--- src/rtl/data_mem_stage_if.sv ---
// Request/acknowledge data-memory port between the MEM stage and data memory.
interface data_mem_stage_if #(
   parameter int DATA_W = 64
);
   logic              mem_req;
   logic              mem_we;
   logic              mem_byte;
   logic [DATA_W-1:0] mem_addr;
   logic [DATA_W-1:0] mem_wdata;
   logic              mem_ack;
   logic [DATA_W-1:0] mem_rdata;

   modport master (
      output mem_req, mem_we, mem_byte, mem_addr, mem_wdata,
      input  mem_ack, mem_rdata
   );

   modport slave (
      input  mem_req, mem_we, mem_byte, mem_addr, mem_wdata,
      output mem_ack, mem_rdata
   );
endinterface

--- src/rtl/data_mem_stage.sv ---
// LEGv8 MEM stage: EX/MEM register, data-memory handshake FSM and MEM/WB register.
// Optional MEM_TIMEOUT_EN aborts an unacknowledged access after TIMEOUT cycles.
module data_mem_stage #(
   parameter int DATA_W  = 64,
   parameter int TIMEOUT = 15
) (
   input  logic              clk,
   input  logic              reset,
   input  logic              ex_valid,
   input  logic [DATA_W-1:0] ex_alu_result,
   input  logic [DATA_W-1:0] ex_store_data,
   input  logic              ex_mem_read,
   input  logic              ex_mem_write,
   input  logic              ex_byte,
   input  logic              ex_reg_write,
   input  logic              ex_mem_to_reg,
   input  logic [4:0]        ex_rd,
   output logic              stall,
   data_mem_stage_if.master  mem,
   output logic [DATA_W-1:0] alu_result_mem,
   output logic [4:0]        mem_rd,
   output logic              mem_reg_write,
   output logic              wb_valid,
   output logic              wb_reg_write,
   output logic [4:0]        wb_rd,
   output logic [DATA_W-1:0] wb_data,
   output logic [DATA_W-1:0] alu_result_wb,
   output logic              err_misalign
`ifdef MEM_TIMEOUT_EN
   ,
   output logic              err_timeout
`endif
);

   typedef enum logic {IDLE, ACCESS} state_t;

   state_t            state_q, state_d;
   logic              exmValid_q, exmRead_q, exmWrite_q, exmByte_q;
   logic              exmRegWrite_q, exmMemToReg_q;
   logic [DATA_W-1:0] exmAlu_q, exmStore_q;
   logic [4:0]        exmRd_q;
   logic              wbValid_q, wbValid_d, wbRegWrite_q, wbRegWrite_d;
   logic [4:0]        wbRd_q, wbRd_d;
   logic [DATA_W-1:0] wbData_q, wbData_d, wbAlu_q, wbAlu_d;
   logic              errMisalign_q, errMisalign_d;
   logic              timeoutHit, ackDone;
   logic              exStartsAccess, exmMisalign;
   logic [DATA_W-1:0] loadData;

   // Byte accesses never fault; doubleword accesses need addr[2:0] == 0.
   assign exStartsAccess = ex_valid & (ex_mem_read | ex_mem_write)
                         & (ex_byte | (ex_alu_result[2:0] == 3'b000));
   assign exmMisalign    = exmValid_q & (exmRead_q | exmWrite_q) & ~exmByte_q
                         & (exmAlu_q[2:0] != 3'b000);
   assign loadData       = exmByte_q ? {{(DATA_W-8){1'b0}}, mem.mem_rdata[7:0]}
                                     : mem.mem_rdata;
   assign ackDone        = mem.mem_req & mem.mem_ack;

`ifdef MEM_TIMEOUT_EN
   localparam int CNT_W = $clog2(TIMEOUT + 1);
   logic [CNT_W-1:0] toCnt_q, toCnt_d;
   logic             errTimeout_q, errTimeout_d;

   assign timeoutHit   = (state_q == ACCESS) && (toCnt_q == CNT_W'(TIMEOUT));
   assign toCnt_d      = stall ? toCnt_q + CNT_W'(1) : '0;
   assign errTimeout_d = errTimeout_q | timeoutHit;
   assign err_timeout  = errTimeout_q;

   always_ff @(posedge clk or negedge reset) begin
      if (!reset) begin
         toCnt_q      <= '0;
         errTimeout_q <= 1'b0;
      end else begin
         toCnt_q      <= toCnt_d;
         errTimeout_q <= errTimeout_d;
      end
   end
`else
   assign timeoutHit = 1'b0;
`endif

   always_ff @(posedge clk or negedge reset) begin
      if (!reset) state_q <= IDLE;
      else        state_q <= state_d;
   end

   always_comb begin
      state_d = state_q;
      case (state_q)
         IDLE:    if (exStartsAccess) state_d = ACCESS;
         ACCESS:  if (!stall) state_d = exStartsAccess ? ACCESS : IDLE;
         default: state_d = IDLE;
      endcase
   end

   always_comb begin
      stall         = 1'b0;
      mem.mem_req   = 1'b0;
      mem.mem_we    = 1'b0;
      mem.mem_byte  = exmByte_q;
      mem.mem_addr  = exmAlu_q;
      mem.mem_wdata = exmStore_q;
      if (state_q == ACCESS) begin
         mem.mem_req = ~timeoutHit;
         mem.mem_we  = ~timeoutHit & exmWrite_q & ~exmRead_q;
         stall       = ~timeoutHit & ~mem.mem_ack;
      end
   end

   // Every edge writes MEM/WB: a retiring instruction, or a bubble when stalled/aborted.
   always_comb begin
      wbValid_d     = 1'b0;
      wbRegWrite_d  = 1'b0;
      wbRd_d        = wbRd_q;
      wbData_d      = wbData_q;
      wbAlu_d       = wbAlu_q;
      errMisalign_d = errMisalign_q | ((state_q == IDLE) & exmMisalign);
      if (state_q == IDLE) begin
         if (exmValid_q && !exmMisalign) begin
            wbValid_d    = 1'b1;
            wbRegWrite_d = exmRegWrite_q;
            wbRd_d       = exmRd_q;
            wbData_d     = exmAlu_q;
            wbAlu_d      = exmAlu_q;
         end
      end else if (ackDone) begin
         wbValid_d    = 1'b1;
         wbRegWrite_d = exmRegWrite_q & exmRead_q;
         wbRd_d       = exmRd_q;
         wbData_d     = (exmRead_q | exmMemToReg_q) ? loadData : exmAlu_q;
         wbAlu_d      = exmAlu_q;
      end
   end

   always_ff @(posedge clk or negedge reset) begin
      if (!reset) begin
         exmValid_q    <= 1'b0;
         exmRead_q     <= 1'b0;
         exmWrite_q    <= 1'b0;
         exmByte_q     <= 1'b0;
         exmRegWrite_q <= 1'b0;
         exmMemToReg_q <= 1'b0;
         exmAlu_q      <= '0;
         exmStore_q    <= '0;
         exmRd_q       <= '0;
      end else if (!stall) begin
         exmValid_q    <= ex_valid;
         exmRead_q     <= ex_mem_read;
         exmWrite_q    <= ex_mem_write;
         exmByte_q     <= ex_byte;
         exmRegWrite_q <= ex_reg_write;
         exmMemToReg_q <= ex_mem_to_reg;
         exmAlu_q      <= ex_alu_result;
         exmStore_q    <= ex_store_data;
         exmRd_q       <= ex_rd;
      end
   end

   always_ff @(posedge clk or negedge reset) begin
      if (!reset) begin
         wbValid_q     <= 1'b0;
         wbRegWrite_q  <= 1'b0;
         wbRd_q        <= '0;
         wbData_q      <= '0;
         wbAlu_q       <= '0;
         errMisalign_q <= 1'b0;
      end else begin
         wbValid_q     <= wbValid_d;
         wbRegWrite_q  <= wbRegWrite_d;
         wbRd_q        <= wbRd_d;
         wbData_q      <= wbData_d;
         wbAlu_q       <= wbAlu_d;
         errMisalign_q <= errMisalign_d;
      end
   end

   assign alu_result_mem = exmAlu_q;
   assign mem_rd         = exmRd_q;
   assign mem_reg_write  = exmValid_q & exmRegWrite_q;
   assign wb_valid       = wbValid_q;
   assign wb_reg_write   = wbRegWrite_q;
   assign wb_rd          = wbRd_q;
   assign wb_data        = wbData_q;
   assign alu_result_wb  = wbAlu_q;
   assign err_misalign   = errMisalign_q;

endmodule

--- src/flat_wrapper.sv ---
// flat-port wrapper written by rule: the top's interface ports become plain ports
module data_mem_stage_flat 
#(
   parameter int DATA_W  = 64,
   parameter int TIMEOUT = 15
)
  (clk, reset, ex_valid, ex_alu_result, ex_store_data, ex_mem_read, ex_mem_write, ex_byte, ex_reg_write, ex_mem_to_reg, ex_rd, stall, alu_result_mem, mem_rd, mem_reg_write, wb_valid, wb_reg_write, wb_rd, wb_data, alu_result_wb, err_misalign, mem_mem_req, mem_mem_we, mem_mem_byte, mem_mem_addr, mem_mem_wdata, mem_mem_ack, mem_mem_rdata);
  data_mem_stage_if #(.DATA_W(DATA_W)) mem_i ();
  input  logic clk;
  input  logic reset;
  input  logic ex_valid;
  input  logic [DATA_W-1:0] ex_alu_result;
  input  logic [DATA_W-1:0] ex_store_data;
  input  logic ex_mem_read;
  input  logic ex_mem_write;
  input  logic ex_byte;
  input  logic ex_reg_write;
  input  logic ex_mem_to_reg;
  input  logic [4:0] ex_rd;
  output logic stall;
  output logic [DATA_W-1:0] alu_result_mem;
  output logic [4:0] mem_rd;
  output logic mem_reg_write;
  output logic wb_valid;
  output logic wb_reg_write;
  output logic [4:0] wb_rd;
  output logic [DATA_W-1:0] wb_data;
  output logic [DATA_W-1:0] alu_result_wb;
  output logic err_misalign;
  output wire logic [$bits(mem_i.mem_req)-1:0] mem_mem_req;
  output wire logic [$bits(mem_i.mem_we)-1:0] mem_mem_we;
  output wire logic [$bits(mem_i.mem_byte)-1:0] mem_mem_byte;
  output wire logic [$bits(mem_i.mem_addr)-1:0] mem_mem_addr;
  output wire logic [$bits(mem_i.mem_wdata)-1:0] mem_mem_wdata;
  input wire logic [$bits(mem_i.mem_ack)-1:0] mem_mem_ack;
  input wire logic [$bits(mem_i.mem_rdata)-1:0] mem_mem_rdata;
  assign mem_mem_req = mem_i.mem_req;
  assign mem_mem_we = mem_i.mem_we;
  assign mem_mem_byte = mem_i.mem_byte;
  assign mem_mem_addr = mem_i.mem_addr;
  assign mem_mem_wdata = mem_i.mem_wdata;
  assign mem_i.mem_ack = mem_mem_ack;
  assign mem_i.mem_rdata = mem_mem_rdata;
  data_mem_stage #(.DATA_W(DATA_W), .TIMEOUT(TIMEOUT)) u_core (.clk(clk), .reset(reset), .ex_valid(ex_valid), .ex_alu_result(ex_alu_result), .ex_store_data(ex_store_data), .ex_mem_read(ex_mem_read), .ex_mem_write(ex_mem_write), .ex_byte(ex_byte), .ex_reg_write(ex_reg_write), .ex_mem_to_reg(ex_mem_to_reg), .ex_rd(ex_rd), .stall(stall), .mem(mem_i), .alu_result_mem(alu_result_mem), .mem_rd(mem_rd), .mem_reg_write(mem_reg_write), .wb_valid(wb_valid), .wb_reg_write(wb_reg_write), .wb_rd(wb_rd), .wb_data(wb_data), .alu_result_wb(alu_result_wb), .err_misalign(err_misalign));
endmodule
--- config.mk ---
export PLATFORM = ihp-sg13g2
export DESIGN_NAME = data_mem_stage_flat
export DESIGN_NICKNAME = d
export VERILOG_FILES = /design/src/rtl/data_mem_stage_if.sv /design/src/rtl/data_mem_stage.sv /design/src/flat_wrapper.sv
export SDC_FILE = /design/constraint.sdc
export NUM_CORES = 1
export LEC_CHECK = 0
export ABC_AREA = 1
export BUFFER_PORTS_ARGS = -buffer_cell sg13g2_buf_2
export CORE_UTILIZATION = 50
export CTS_CLUSTER_SIZE = 8
export DETAILED_ROUTE_END_ITERATION = 8
export PLACE_DENSITY = 0.95
export SYNTH_ARGS = -nofsm -noshare
export SYNTH_HDL_FRONTEND = slang
export SYNTH_SLANG_ARGS = --single-unit
--- constraint.sdc ---
create_clock -name clk -period 1.35 [get_ports clk]
set_clock_uncertainty 0.2 [all_clocks]
set_input_delay 0.0675 -clock clk [delete_from_list [all_inputs] [get_ports clk]]
set_output_delay 0.0675 -clock clk [all_outputs]
set_load 0.01 [all_outputs]
# After elaboration in Yosys (flattened, before gate mapping)
# Cells that the tools add are included.
# Widths: inputs -> output; s select.
[totals]
latch_bits = 0
out_inout_bits = 338
reg_bits = 276
mem_bits_ro = 0
mem_bits_rw = 0
wordCells = 64
mem_count = 0
input_bits = 206
[classes]
bitwise = 19
shift = 0
order_cmp = 0
n_eq_ne = 1
add_sub_neg = 0
muxes = 22
reduce_logical = 6
div_mod_pow = 0
mul = 0
[op_table]
columns = ["operator", "count"]
rows = [
  ["$mux 64", 7],
  ["$mux 5", 3],
  ["$mux 1", 11],
  ["$and 1x1->1", 10],
  ["$or 1x1->1", 5],
  ["$not 1->1", 4],
  ["$logic_not 3->1", 1],
  ["$reduce_bool 3->1", 1],
  ["$ne 2x2->1 const B", 1],
  ["$pmux 1 s2", 1],
  ["$reduce_and 2->1", 1],
  ["$reduce_bool 2->1", 1],
  ["$logic_and 1x1->1", 1],
  ["$logic_not 1->1", 1],
]

# Longest topological paths before layout
# Gate-level depths: netlist of run 1.
[depth]
ltp_word = 8
ltp_mapped = 12

# Worst setup path before layout of run 1
# OpenSTA, ideal clock, no wires.
[synth_timing]
path_type = "register -> register"
from = "register u_core.state_q"
to = "register u_core.exmRd_q[0] (netlist: u_core.mem_rd[0])"
stages_incl_launch_ff = 8
path_buffers = 4
arrival_ps = 851
path_slack_ps = 177
t_required_ps = 1028
cell_sequence = "dfrbpq_1 -> buf_8 -> inv_1 -> nor2_1 -> buf_2 -> buf_8 -> buf_8 -> mux2_1"
[synth_between]
elab_chain_cells = 1
[synth_lines]
columns = ["item", "line", "text"]
rows = [
  ["start, declared", "data_mem_stage.sv:37", "state_t state_q, state_d;"],
  ["start signal, assigned", "data_mem_stage.sv:84", "else state_q <= state_d;"],
  ["$mux 1", "data_mem_stage.sv:103", "if (state_q == ACCESS) begin"],
  ["end signal, assigned", "data_mem_stage.sv:155", "exmRd_q <= ex_rd;"],
  ["end, declared", "data_mem_stage.sv:41", "logic [4:0] exmRd_q;"],
]
# Every way passes these cells.
# A chain may end at the register's enable or synchronous reset.

# Worst setup path after layout of run 1
[layout_timing]
from = "register u_core.exmAlu_q[0] (netlist: u_core.alu_result_mem[0])"
to = "register u_core.wbRd_q[2] (netlist: u_core.wb_rd[2])"
[layout_between]
elab_chain_cells = 6
[layout_lines]
columns = ["item", "line", "text"]
rows = [
  ["start, declared", "data_mem_stage.sv:40", "logic [DATA_W-1:0] exmAlu_q, exmStore_q;"],
  ["start signal, assigned", "data_mem_stage.sv:153", "exmAlu_q <= ex_alu_result;"],
  ["$reduce_bool 3->1", "data_mem_stage.sv:54", "& (exmAlu_q[2:0] != 3'b000);"],
  ["$and 1x1->1", "data_mem_stage.sv:54", ""],
  ["$logic_not 1->1", "data_mem_stage.sv:119", "if (exmValid_q && !exmMisalign) begin"],
  ["$logic_and 1x1->1", "data_mem_stage.sv:119", ""],
  ["$reduce_bool 2->1 (no source line)", "n/a", ""],
  ["$reduce_and 2->1 (no source line)", "n/a", ""],
  ["end signal, assigned", "data_mem_stage.sv:170", "wbRd_q <= wbRd_d;"],
  ["end, declared", "data_mem_stage.sv:43", "logic [4:0] wbRd_q, wbRd_d;"],
]
# Every way passes these cells.

==> results of run 1 <==
## kinds of logic (layout without fill, tap and decap cells)
kind of cell | count (synthesis) | count (layout) | synth area share, %
AND/OR/NAND/NOR | 549 | 549 | 19.0
flip-flops | 276 | 276 | 60.5
buffers and inverters | 165 | 1054 | 6.96
multiplexers | 125 | 125 | 10.1
AO/OA/AOI/OAI | 84 | 84 | 3.43
## worst max-delay path, stage by stage (launching register included)
cell and delay [ns]:
dfrbpq_1 0.22, inv_2 0.08, nand2_2 0.09, nand2_2 0.05, nand2_2 0.09, nand2_2 0.08, buf_8 0.11, buf_8 0.09
buf_8 0.08, nand2_1 0.10, nand2_1 0.06
## routing by layer
layer	vias to the layer above	global-route usage (%)	wire length, microns
Metal1	5892	-	-
Metal2	7074	44.7	41300
Metal3	1428	24.9	35700
Metal4	63	3.35	11200
Metal5	-	0.0511	412
## worst paths after layout
kind                       slack, ns                       to  cells after the start
max reg2reg                    -0.05          u_core.wb_rd[2]                     10
min reg2reg                     0.08      u_core.err_misalign                      2
max in group asynchronous       0.05       u_core.wb_data[60]                      6
min in group asynchronous       0.22  u_core.mem.mem_wdata[3]                      2
max                            -0.05          u_core.wb_rd[2]                     10
min                             0.08      u_core.err_misalign                      2
## registers in the layout, summed over array words and instances, names as in the netlist, 5 cells and up
name	cells
u_core.alu_result_mem	64
u_core.alu_result_wb	64
u_core.mem.mem_wdata	64
u_core.wb_data	64
u_core.mem_rd	5
u_core.wb_rd	5
## Yosys cell counts, drive strengths merged
cell type	n	area, sq um
a21oi	15	142
buf	147	1450
dfrbpq	276	13500
inv	18	103
mux2	125	2270
nand2	394	2870
nand3	134	1220
nor2	19	142
nor3	2	18.1
o21ai	69	626
## what timing repair did
| action | 4_1_cts | 5_1_grt |
|---|---|---|
| hold buffers | 206 | 0 |
| setup buffers | 1 | 19 |
| resized for setup | 11 | 120 |
| endpoints found under the setup margin | 26 | 153 |
| hold endpoints to repair | 209 | 0 |
| pin swaps | 2 | 29 |
## power groups by stage
stage / logic (mW) / clock network, mW / registers (mW)
final: 5.32 / 7.47 / 13.6
after global routing: 5.59 / 7.68 / 13.7
after CTS: 4.66 / 7.24 / 13.4
after detailed placement: 4.20 / 0 / 13.5
after global placement: 4.01 / 0 / 13.4
after floorplan: 1.60 / 0 / 13.6
## area by class of cell
class	count	area, sq um
clock buffers	49	2030
clock inverters	1	10.9
fillers	1329	9540
inverters	18	107
multi-input cells	758	7420
flip-flops and latches	276	13500
repair buffers	986	11300
==> metrics, run 1 <==
Die Height 246 microns; Die Wd 246 microns; largest buffer count on any clock path 3; worst max-slew margin expressed relative to the limit 89.4%; switching share of power 23.9%; leading cell types in the layout, fill and taps excluded 589 x buf_2, 358 x nand2_1, 270 x dfrbpq_1, 205 x dlygate4sd3_1, 134 x nand3_1; Final nets 2290; required time at the worst-slack endpoint between 1 and 1.5 ns; remaining antenna violation count 0; category of the worst setup path launch point flop; DR pass1 iterations 5; post-detailed-routing wire length 88600 microns; run status complete, but fails checks; largest net degree at the start of global routing 9; maximum resistive drop on vdd 14.2 mV; PortBufs roughly 540; Area Overhead vs Synth 53.7%; antenna violations before repair 0; number of levels the H-tree was split into 3; final-layout worst hold slack around 0.082 ns; clock buffer count from CTS 44; Clk pwr share 28.3%; dpl cells 1814; I/O pin count 544; pins over their fanout limit 0; number of hold-slack violations in the final timing report 0; Core ar. ~44000 sq um; classification of the worst setup path flop to flop; Final Non-Filler Cells 2088; DRC 0; CTS tree done; half-perimeter wire length after placement 52400 microns; Antenna Cells 0; Global Route Usage Sum 17.6%; placed cell area 28200 sq um; max_cap viols 0; initial core utilization about half; final non-filler cell area 34400 sq um; net switching component of the power about 6.3 mW; area of the die ~61000 sq um; power density of the placed cells 767 nW/um^2; vias in the first global route 13400; Final GP Congestion 0.646; TritonCTS sink count 276; clock period minus worst slack 1.40 ns; min setup slack post-route -0.0456 ns; Core Rows 55; count of yosys warnings during synthesis 1; count of mapped cells out of synthesis between 1000 and 1500; failing checks setup timing; average wire per standard cell 42.4 microns; average instance area after synthesis 18.7 sq um; Synth cell types 17; sequential-to-total area share from yosys stat 60.5%; Final Power roughly 26 mW; portion of total power attributed to combinational logic 20.2%; kind of end point of the critical path flop; worst hold start u_core.err_misalign; launch instance of the worst register-to-register path u_core.alu_result_mem[0]; Crit Path Max Fanout 8; total number of vias 14500; origin of the worst setup path u_core.alu_result_mem[0]; share of cells above drive strength 1 36.9%; clock latency on the worst-skew pair 0.31 ns; clock-pin slew reported for the worst setup and hold paths after clock tree synthesis 0.03 ns; Pins Over Slew Limit 0; Tcrit/Tclk final 103%; number of vias per cell after detailed routing 6.92; total internal power around 20 mW; summed negative setup slack over all endpoints -0.599 ns; root buffer cell buf_8; GRT Residual Overflow 0; first-pass GRT wire length 119000 microns; class of the tightest hold or removal check flop to flop; most frequent standard cell in the layout excluding fill and tap cells buf_2; slew at the pin closest to its max-slew limit approximately 0.26 ns; Layout Utilization 78.3%; final-report setup violation count 34; number of tap instances 0; minimum setup slack after placement -0.218 ns; critical path arrival roughly 1.4 ns; Iteration-0 DRC Markers 2104; Seq cells post-synth 276; leakage dissipation 1030 nW; post-synthesis instance area around 22000 sq um; number of nets in the synthesized netlist 1405; setup repair after global routing missed its margin true; maximum clock frequency 717 MHz; proportion of power drawn by flip-flops and latches 51.5%
No activity file was read; power rests on OpenSTA's default activity.
==> run 2, diff against run 1 <==
--- a/config.mk
+++ b/config.mk
@@ -7,7 +7,7 @@
 export LEC_CHECK = 0
 export ABC_AREA = 1
 export BUFFER_PORTS_ARGS = -buffer_cell sg13g2_buf_2
-export CORE_UTILIZATION = 50
+export CORE_UTILIZATION = 54
 export CTS_CLUSTER_SIZE = 8
 export DETAILED_ROUTE_END_ITERATION = 8
 export PLACE_DENSITY = 0.95
==> constraint.sdc (replaced) <==
create_clock -name clk -period 1.7 [get_ports clk]
set_clock_uncertainty 0.2 [all_clocks]
set_input_delay 0.085 -clock clk [delete_from_list [all_inputs] [get_ports clk]]
set_output_delay 0.085 -clock clk [all_outputs]
set_load 0.01 [all_outputs]
==> run 2 against run 1 <==
Net effect:
- the run now ends clean
- hold slack improved by 0.020 ns
- wire length decreased by 5.5%
- cell area is 4.3% lower
- sequential share of layout area is 1.7 points higher
- global-route usage grew 1.2 points
- sequential cell count unchanged
- worst setup slack better by 0.11 ns
- largest cell class unchanged
==> metrics, run 2 (synthesized netlist as in run 1, its figures left out) <==
Final GP Congestion approximately 0.67; largest net degree at the start of global routing 9; pins over their fanout limit 0; post-detailed-routing wire length 83800 microns; Crit Path Max Fanout 8; Tcrit/Tclk final 96.2%; Crit path largest cell delay 0.40 ns; wire length the detailed router placed on Metal2 38100 microns; worst path cell trace inv_2, nor2_2, buf_8, buf_8, buf_1, inv_1, o21ai_1, dlygate4sd3_1; maximum clock frequency 611 MHz; final non-filler cell area around 33000 sq um; Global Route Usage Sum 18.9%; clock period minus worst slack 1.64 ns; Area Overhead vs Synth 47.2%; placed cell area 27500 sq um; Core ar. 40700 sq um; number of vias per cell after detailed routing 6.73; class of the tightest hold or removal check flop to flop; root buffer cell buf_8; largest delay contributor family on the critical path buffers and inverters; Antenna Cells 0; max_cap viols 0; first-pass GRT wire length about 120000 microns; share of cells above drive strength 1 31.4%; power density of the placed cells 621 nW/um^2; antenna violations before repair 0; total number of vias around 14000; I/O pin count ~540; number of tap instances 0; Die Height 239 microns; most frequent standard cell in the layout excluding fill and tap cells buf_2; Iteration-0 DRC Markers 1501; initial core utilization 55.0%; DRC 0; worst max-slew margin expressed relative to the limit just under 90%; Core Rows 53; PortBufs around 540; setup repair after global routing missed its margin false; half-perimeter wire length after placement 50500 microns; Fillers 1158; min setup slack post-route 0.0642 ns; clock latency on the worst-skew pair a little over 0.3 ns; clock buffer count from CTS 44; number of levels the H-tree was split into 3; minimum setup slack after placement 0.122 ns; Metal3 layer wire length in the routed design 34900 microns; clock-pin slew reported for the worst setup and hold paths after clock tree synthesis approximately 0.03 ns; number of hold-slack violations in the final timing report 0; classification of the worst setup path flop to flop; DR pass1 iterations 5; dominant cell type by count on the critical path buf_8; required time at the worst-slack endpoint 1.67 ns; kind of end point of the critical path flop; largest buffer count on any clock path 3; CTS tree done; worst reg2reg setup slack 0.06 ns; Buf/Inv on CP 6; Pins Over Slew Limit 0; GRT Residual Overflow 0; final-report setup violation count 0; TritonCTS sink count 276; routed wire length on Metal4 10400 microns; maximum resistive drop on vdd about 49 mV; average wire per standard cell 41.0 microns; slew at the pin closest to its max-slew limit 0.311 ns; run status complete, no violations; category of the worst setup path launch point flop; critical path arrival 1.61 ns; remaining antenna violation count 0; Final nets between 2000 and 2500; vias in the first global route 13300; leading cell types in the layout, fill and taps excluded 567 x buf_2, 390 x nand2_1, 275 x dfrbpq_1, 208 x dlygate4sd3_1, 151 x buf_1; area of the die between 50000 and 60000 sq um; leakage dissipation 888 nW; Crit-path slowest cell dlygate4sd3_1; Die Wd about 240 microns; summed negative setup slack over all endpoints 0 ns
==> run 2: cell types whose count changed in the layout (fill, tap and decap cells not counted), sizes merged <==
cell and delta:
dlygate4sd3 +3, buf -48
==> run 2: stage by stage <==
step / utilization, % / total power [mW] / hold slack (ns) / cells
after global routing: 80.9 / 20.9 / 0.113 / 2043
final: 80.9 / 20.4 / 0.102 / 2043
after detailed placement: 67.5 / 13.9 / 0.0727 / 1785
after floorplan: - / 12.1 / -0.0180 / 1199
after global placement: 67.5 / 13.7 / 0.0637 / 1784
after CTS: 80.9 / 20.0 / 0.0848 / 2043
==> run 2: tightest hold or removal path: cells and delay by family (launching register included) <==
family | cells | cell delay [ns]
DFF | 1 | 0.17
and+or+nand+nor | 2 | 0.10
==> run 2: per-layer routing <==
metal / up-vias / GRT usage (%) / share of wire (%)
Metal1: 5797 / - / -
Metal2: 6705 / 46.9 / 46
Metal3: 1201 / 26.7 / 42
Metal4: 41 / 4.45 / 12
Metal5: - / 0.127 / 0.44
==> run 2: area by class of cell <==
type	count	area, sq um	share of cell area, %
timing repair buffer	941	9950	30.2
multi-input combinational	758	7290	22.1
inverter	18	105	0.320
clock inverter	1	10.9	0.0331
sequential	276	13500	41.1
clock buffer	49	2030	6.16
==> run 2: power by group <==
group	internal (mW)	switching, mW
sequential	10.1	0.650
clock	3.80	2.10
combinational	1.69	2.04
==> run 2: worst paths after layout <==
check                                   startpoint                         to  cells past startpoint
worst max-delay path                u_core.state_q             u_core.state_q                      8
worst min-delay path            u_core.wb_data[61]         u_core.wb_data[61]                      2
worst max register to register      u_core.state_q             u_core.state_q                      8
worst min register to register  u_core.wb_data[61]         u_core.wb_data[61]                      2
max in group asynchronous                    reset  u_core.alu_result_mem[30]                      5
min in group asynchronous                    reset   u_core.mem.mem_wdata[30]                      2
==> run 2: repair_timing <==
| action | CTS | global route |
|---|---|---|
| setup endpoints to repair | 0 | 16 |
| hold endpoints to repair | 208 | 0 |
| setup buffers | 0 | 0 |
| gates resized for setup | 0 | 4 |
| hold buffers | 208 | 0 |
==> run 3, diff against run 2 <==
--- a/config.mk
+++ b/config.mk
@@ -7,6 +7,7 @@
 export LEC_CHECK = 0
 export ABC_AREA = 1
 export BUFFER_PORTS_ARGS = -buffer_cell sg13g2_buf_2
+export CORE_ASPECT_RATIO = 0.5
 export CORE_UTILIZATION = 54
 export CTS_CLUSTER_SIZE = 8
 export DETAILED_ROUTE_END_ITERATION = 8
==> run 3 against run 2 <==
Net effect:
- combinational power hardly changed
- critical endpoint is now u_core.wb_data[62]
- clock power is 8.0% higher
- largest power group unchanged
- count of clock-buffer cells in the layout stayed put
- global-route usage is 0.54 points lower
==> metrics, run 3 (synthesized netlist as in run 1, its figures left out) <==
run status complete, no violations; clock latency on the worst-skew pair 0.26 ns; pins over their fanout limit 0; leading cell types in the layout, fill and taps excluded 580 x buf_2, 390 x nand2_1, 276 x dfrbpq_1, 205 x dlygate4sd3_1, 144 x buf_1; net switching component of the power 4.87 mW; Pins Over Slew Limit 0; largest delay contributor family on the critical path buffers and inverters; worst max-slew margin expressed relative to the limit between 80 and 90%; GRT Residual Overflow 0; Core ar. about 40000 sq um; Antenna Cells 0; largest net degree at the start of global routing 9; Die Height between 150 and 200 microns; I/O pin count approximately 540; portion of total power attributed to combinational logic 18.0%; Die Wd 323 microns; Layout Utilization 82.1%; remaining antenna violation count 0; CTS tree done; DRC 0; Final GP Congestion between 0.5 and 0.6; required time at the worst-slack endpoint ~1.6 ns; number of levels the H-tree was split into 3; worst path cell trace o21ai_1, buf_2, buf_1, buf_1, o21ai_1, nand2_1, nand2_1; critical path arrival 1.60 ns; area of the die 57700 sq um; leakage dissipation 835 nW; Core Rows 37; initial core utilization 55.6%; power density of the placed cells 633 nW/um^2; largest buffer count on any clock path 3; half-perimeter wire length after placement 51400 microns; class of the tightest hold or removal check flop to flop; switching share of power 23.3%; kind of end point of the critical path flop; share of cells above drive strength 1 31.8%; first-pass GRT wire length 117000 microns; post-detailed-routing wire length 83700 microns; Tcrit/Tclk final 98.1%; number of hold-slack violations in the final timing report 0; minimum setup slack after placement 0.105 ns; Final Non-Filler Cells 2042; vias in the first global route 13200; maximum resistive drop on vdd 12.6 mV; max_cap viols 0; antenna violations before repair 0; Area Overhead vs Synth 47.7%; number of tap instances 0; number of vias per cell after detailed routing slightly below 7; proportion of power drawn by flip-flops and latches 51.5%; clock period minus worst slack between 1.5 and 2 ns; final-report setup violation count 0; Crit-path slowest cell dfrbpq_1; min setup slack post-route 0.0315 ns; clock buffer count from CTS 44; clock-pin slew reported for the worst setup and hold paths after clock tree synthesis about 0.030 ns; total number of vias ~14000; final-layout worst hold slack 0.0962 ns; maximum clock frequency 599 MHz; Buf/Inv on CP 3; DR pass1 iterations 5; TritonCTS sink count 276; Global Route Usage Sum 18.3%; Crit Path Max Fanout 8; root buffer cell buf_16; average wire per standard cell 41.0 microns; most frequent standard cell in the layout excluding fill and tap cells buf_2; worst reg2reg setup slack 0.03 ns; summed negative setup slack over all endpoints 0 ns; Final nets roughly 2200; total internal power 16.0 mW; dpl cells between 1500 and 2000; Clk pwr share 30.5%; Crit path largest cell delay 0.23 ns; category of the worst setup path launch point flop; Iteration-0 DRC Markers 1643; classification of the worst setup path flop to flop; PortBufs 543; slew at the pin closest to its max-slew limit 0.327 ns
-- run 3: cell count changes in the layout (fill, tap and decap cells not counted), sizes merged --
cell         delta
buf             +2
dlygate4sd3     -3
-- run 3: path summary, 6_finish.rpt --
| check | start | to | depth (start not counted) |
|---|---|---|---|
| setup / recovery | u_core.exmRead_q | u_core.wb_data[62] | 7 |
| hold / removal | u_core.wb_data[28] | u_core.wb_data[28] | 2 |
| setup reg to reg | u_core.exmRead_q | u_core.wb_data[62] | 7 |
| hold reg to reg | u_core.wb_data[28] | u_core.wb_data[28] | 2 |
| max in group asynchronous | reset | u_core.mem.mem_wdata[20] | 5 |
| min in group asynchronous | reset | u_core.alu_result_wb[27] | 3 |
-- run 3: metal layers --
layer / track usage (%) / wire length, microns / vias up / part of all wire, %
Metal1: - / - / 5786 / -
Metal2: 51.6 / 44100 / 6719 / 53
Metal3: 19.8 / 25400 / 1446 / 30
Metal4: 6.25 / 14100 / 25 / 17
Metal5: 0.0418 / 144 / - / 0.17
-- run 3: layout make-up --
type                       count  area [sq um]
multi-input combinational    758          7290
timing repair buffer         940          9890
fill                        1194          7180
clock buffer                  49          2220
sequential                   276         13500
inverter                      18           103
clock inverter                 1          10.9
-- run 3: power by group through the flow --
stage	clock network, mW	logic [mW]	registers, mW
global route	6.57	3.98	10.8
detailed placement	0	3.15	10.7
floorplan	0	1.27	10.8
CTS	6.20	3.51	10.7
finish	6.38	3.75	10.8
global placement	0	3.04	10.7
-- run 3: metrics by stage --
step / instance area [sq um] / total power [mW]
after detailed placement: 27400 / 13.9
after global placement: 27400 / 13.7
after global routing: 33000 / 21.4
final: 33000 / 20.9
after CTS: 33000 / 20.4
after floorplan: 22400 / 12.1
-- run 3: worst register-to-register path, stage by stage, from the launching register on --
cell,delay (ns)
dfrbpq_1,0.23
o21ai_1,0.21
buf_2,0.19
buf_1,0.20
buf_1,0.21
o21ai_1,0.16
nand2_1,0.07
nand2_1,0.08
-- run 3: what timing repair did --
action	CTS	global route
pin swaps	0	1
resized for setup	1	12
setup endpoints to repair	1	48
endpoints found under the hold margin	207	0
hold buffers	205	0
setup buffers	0	2
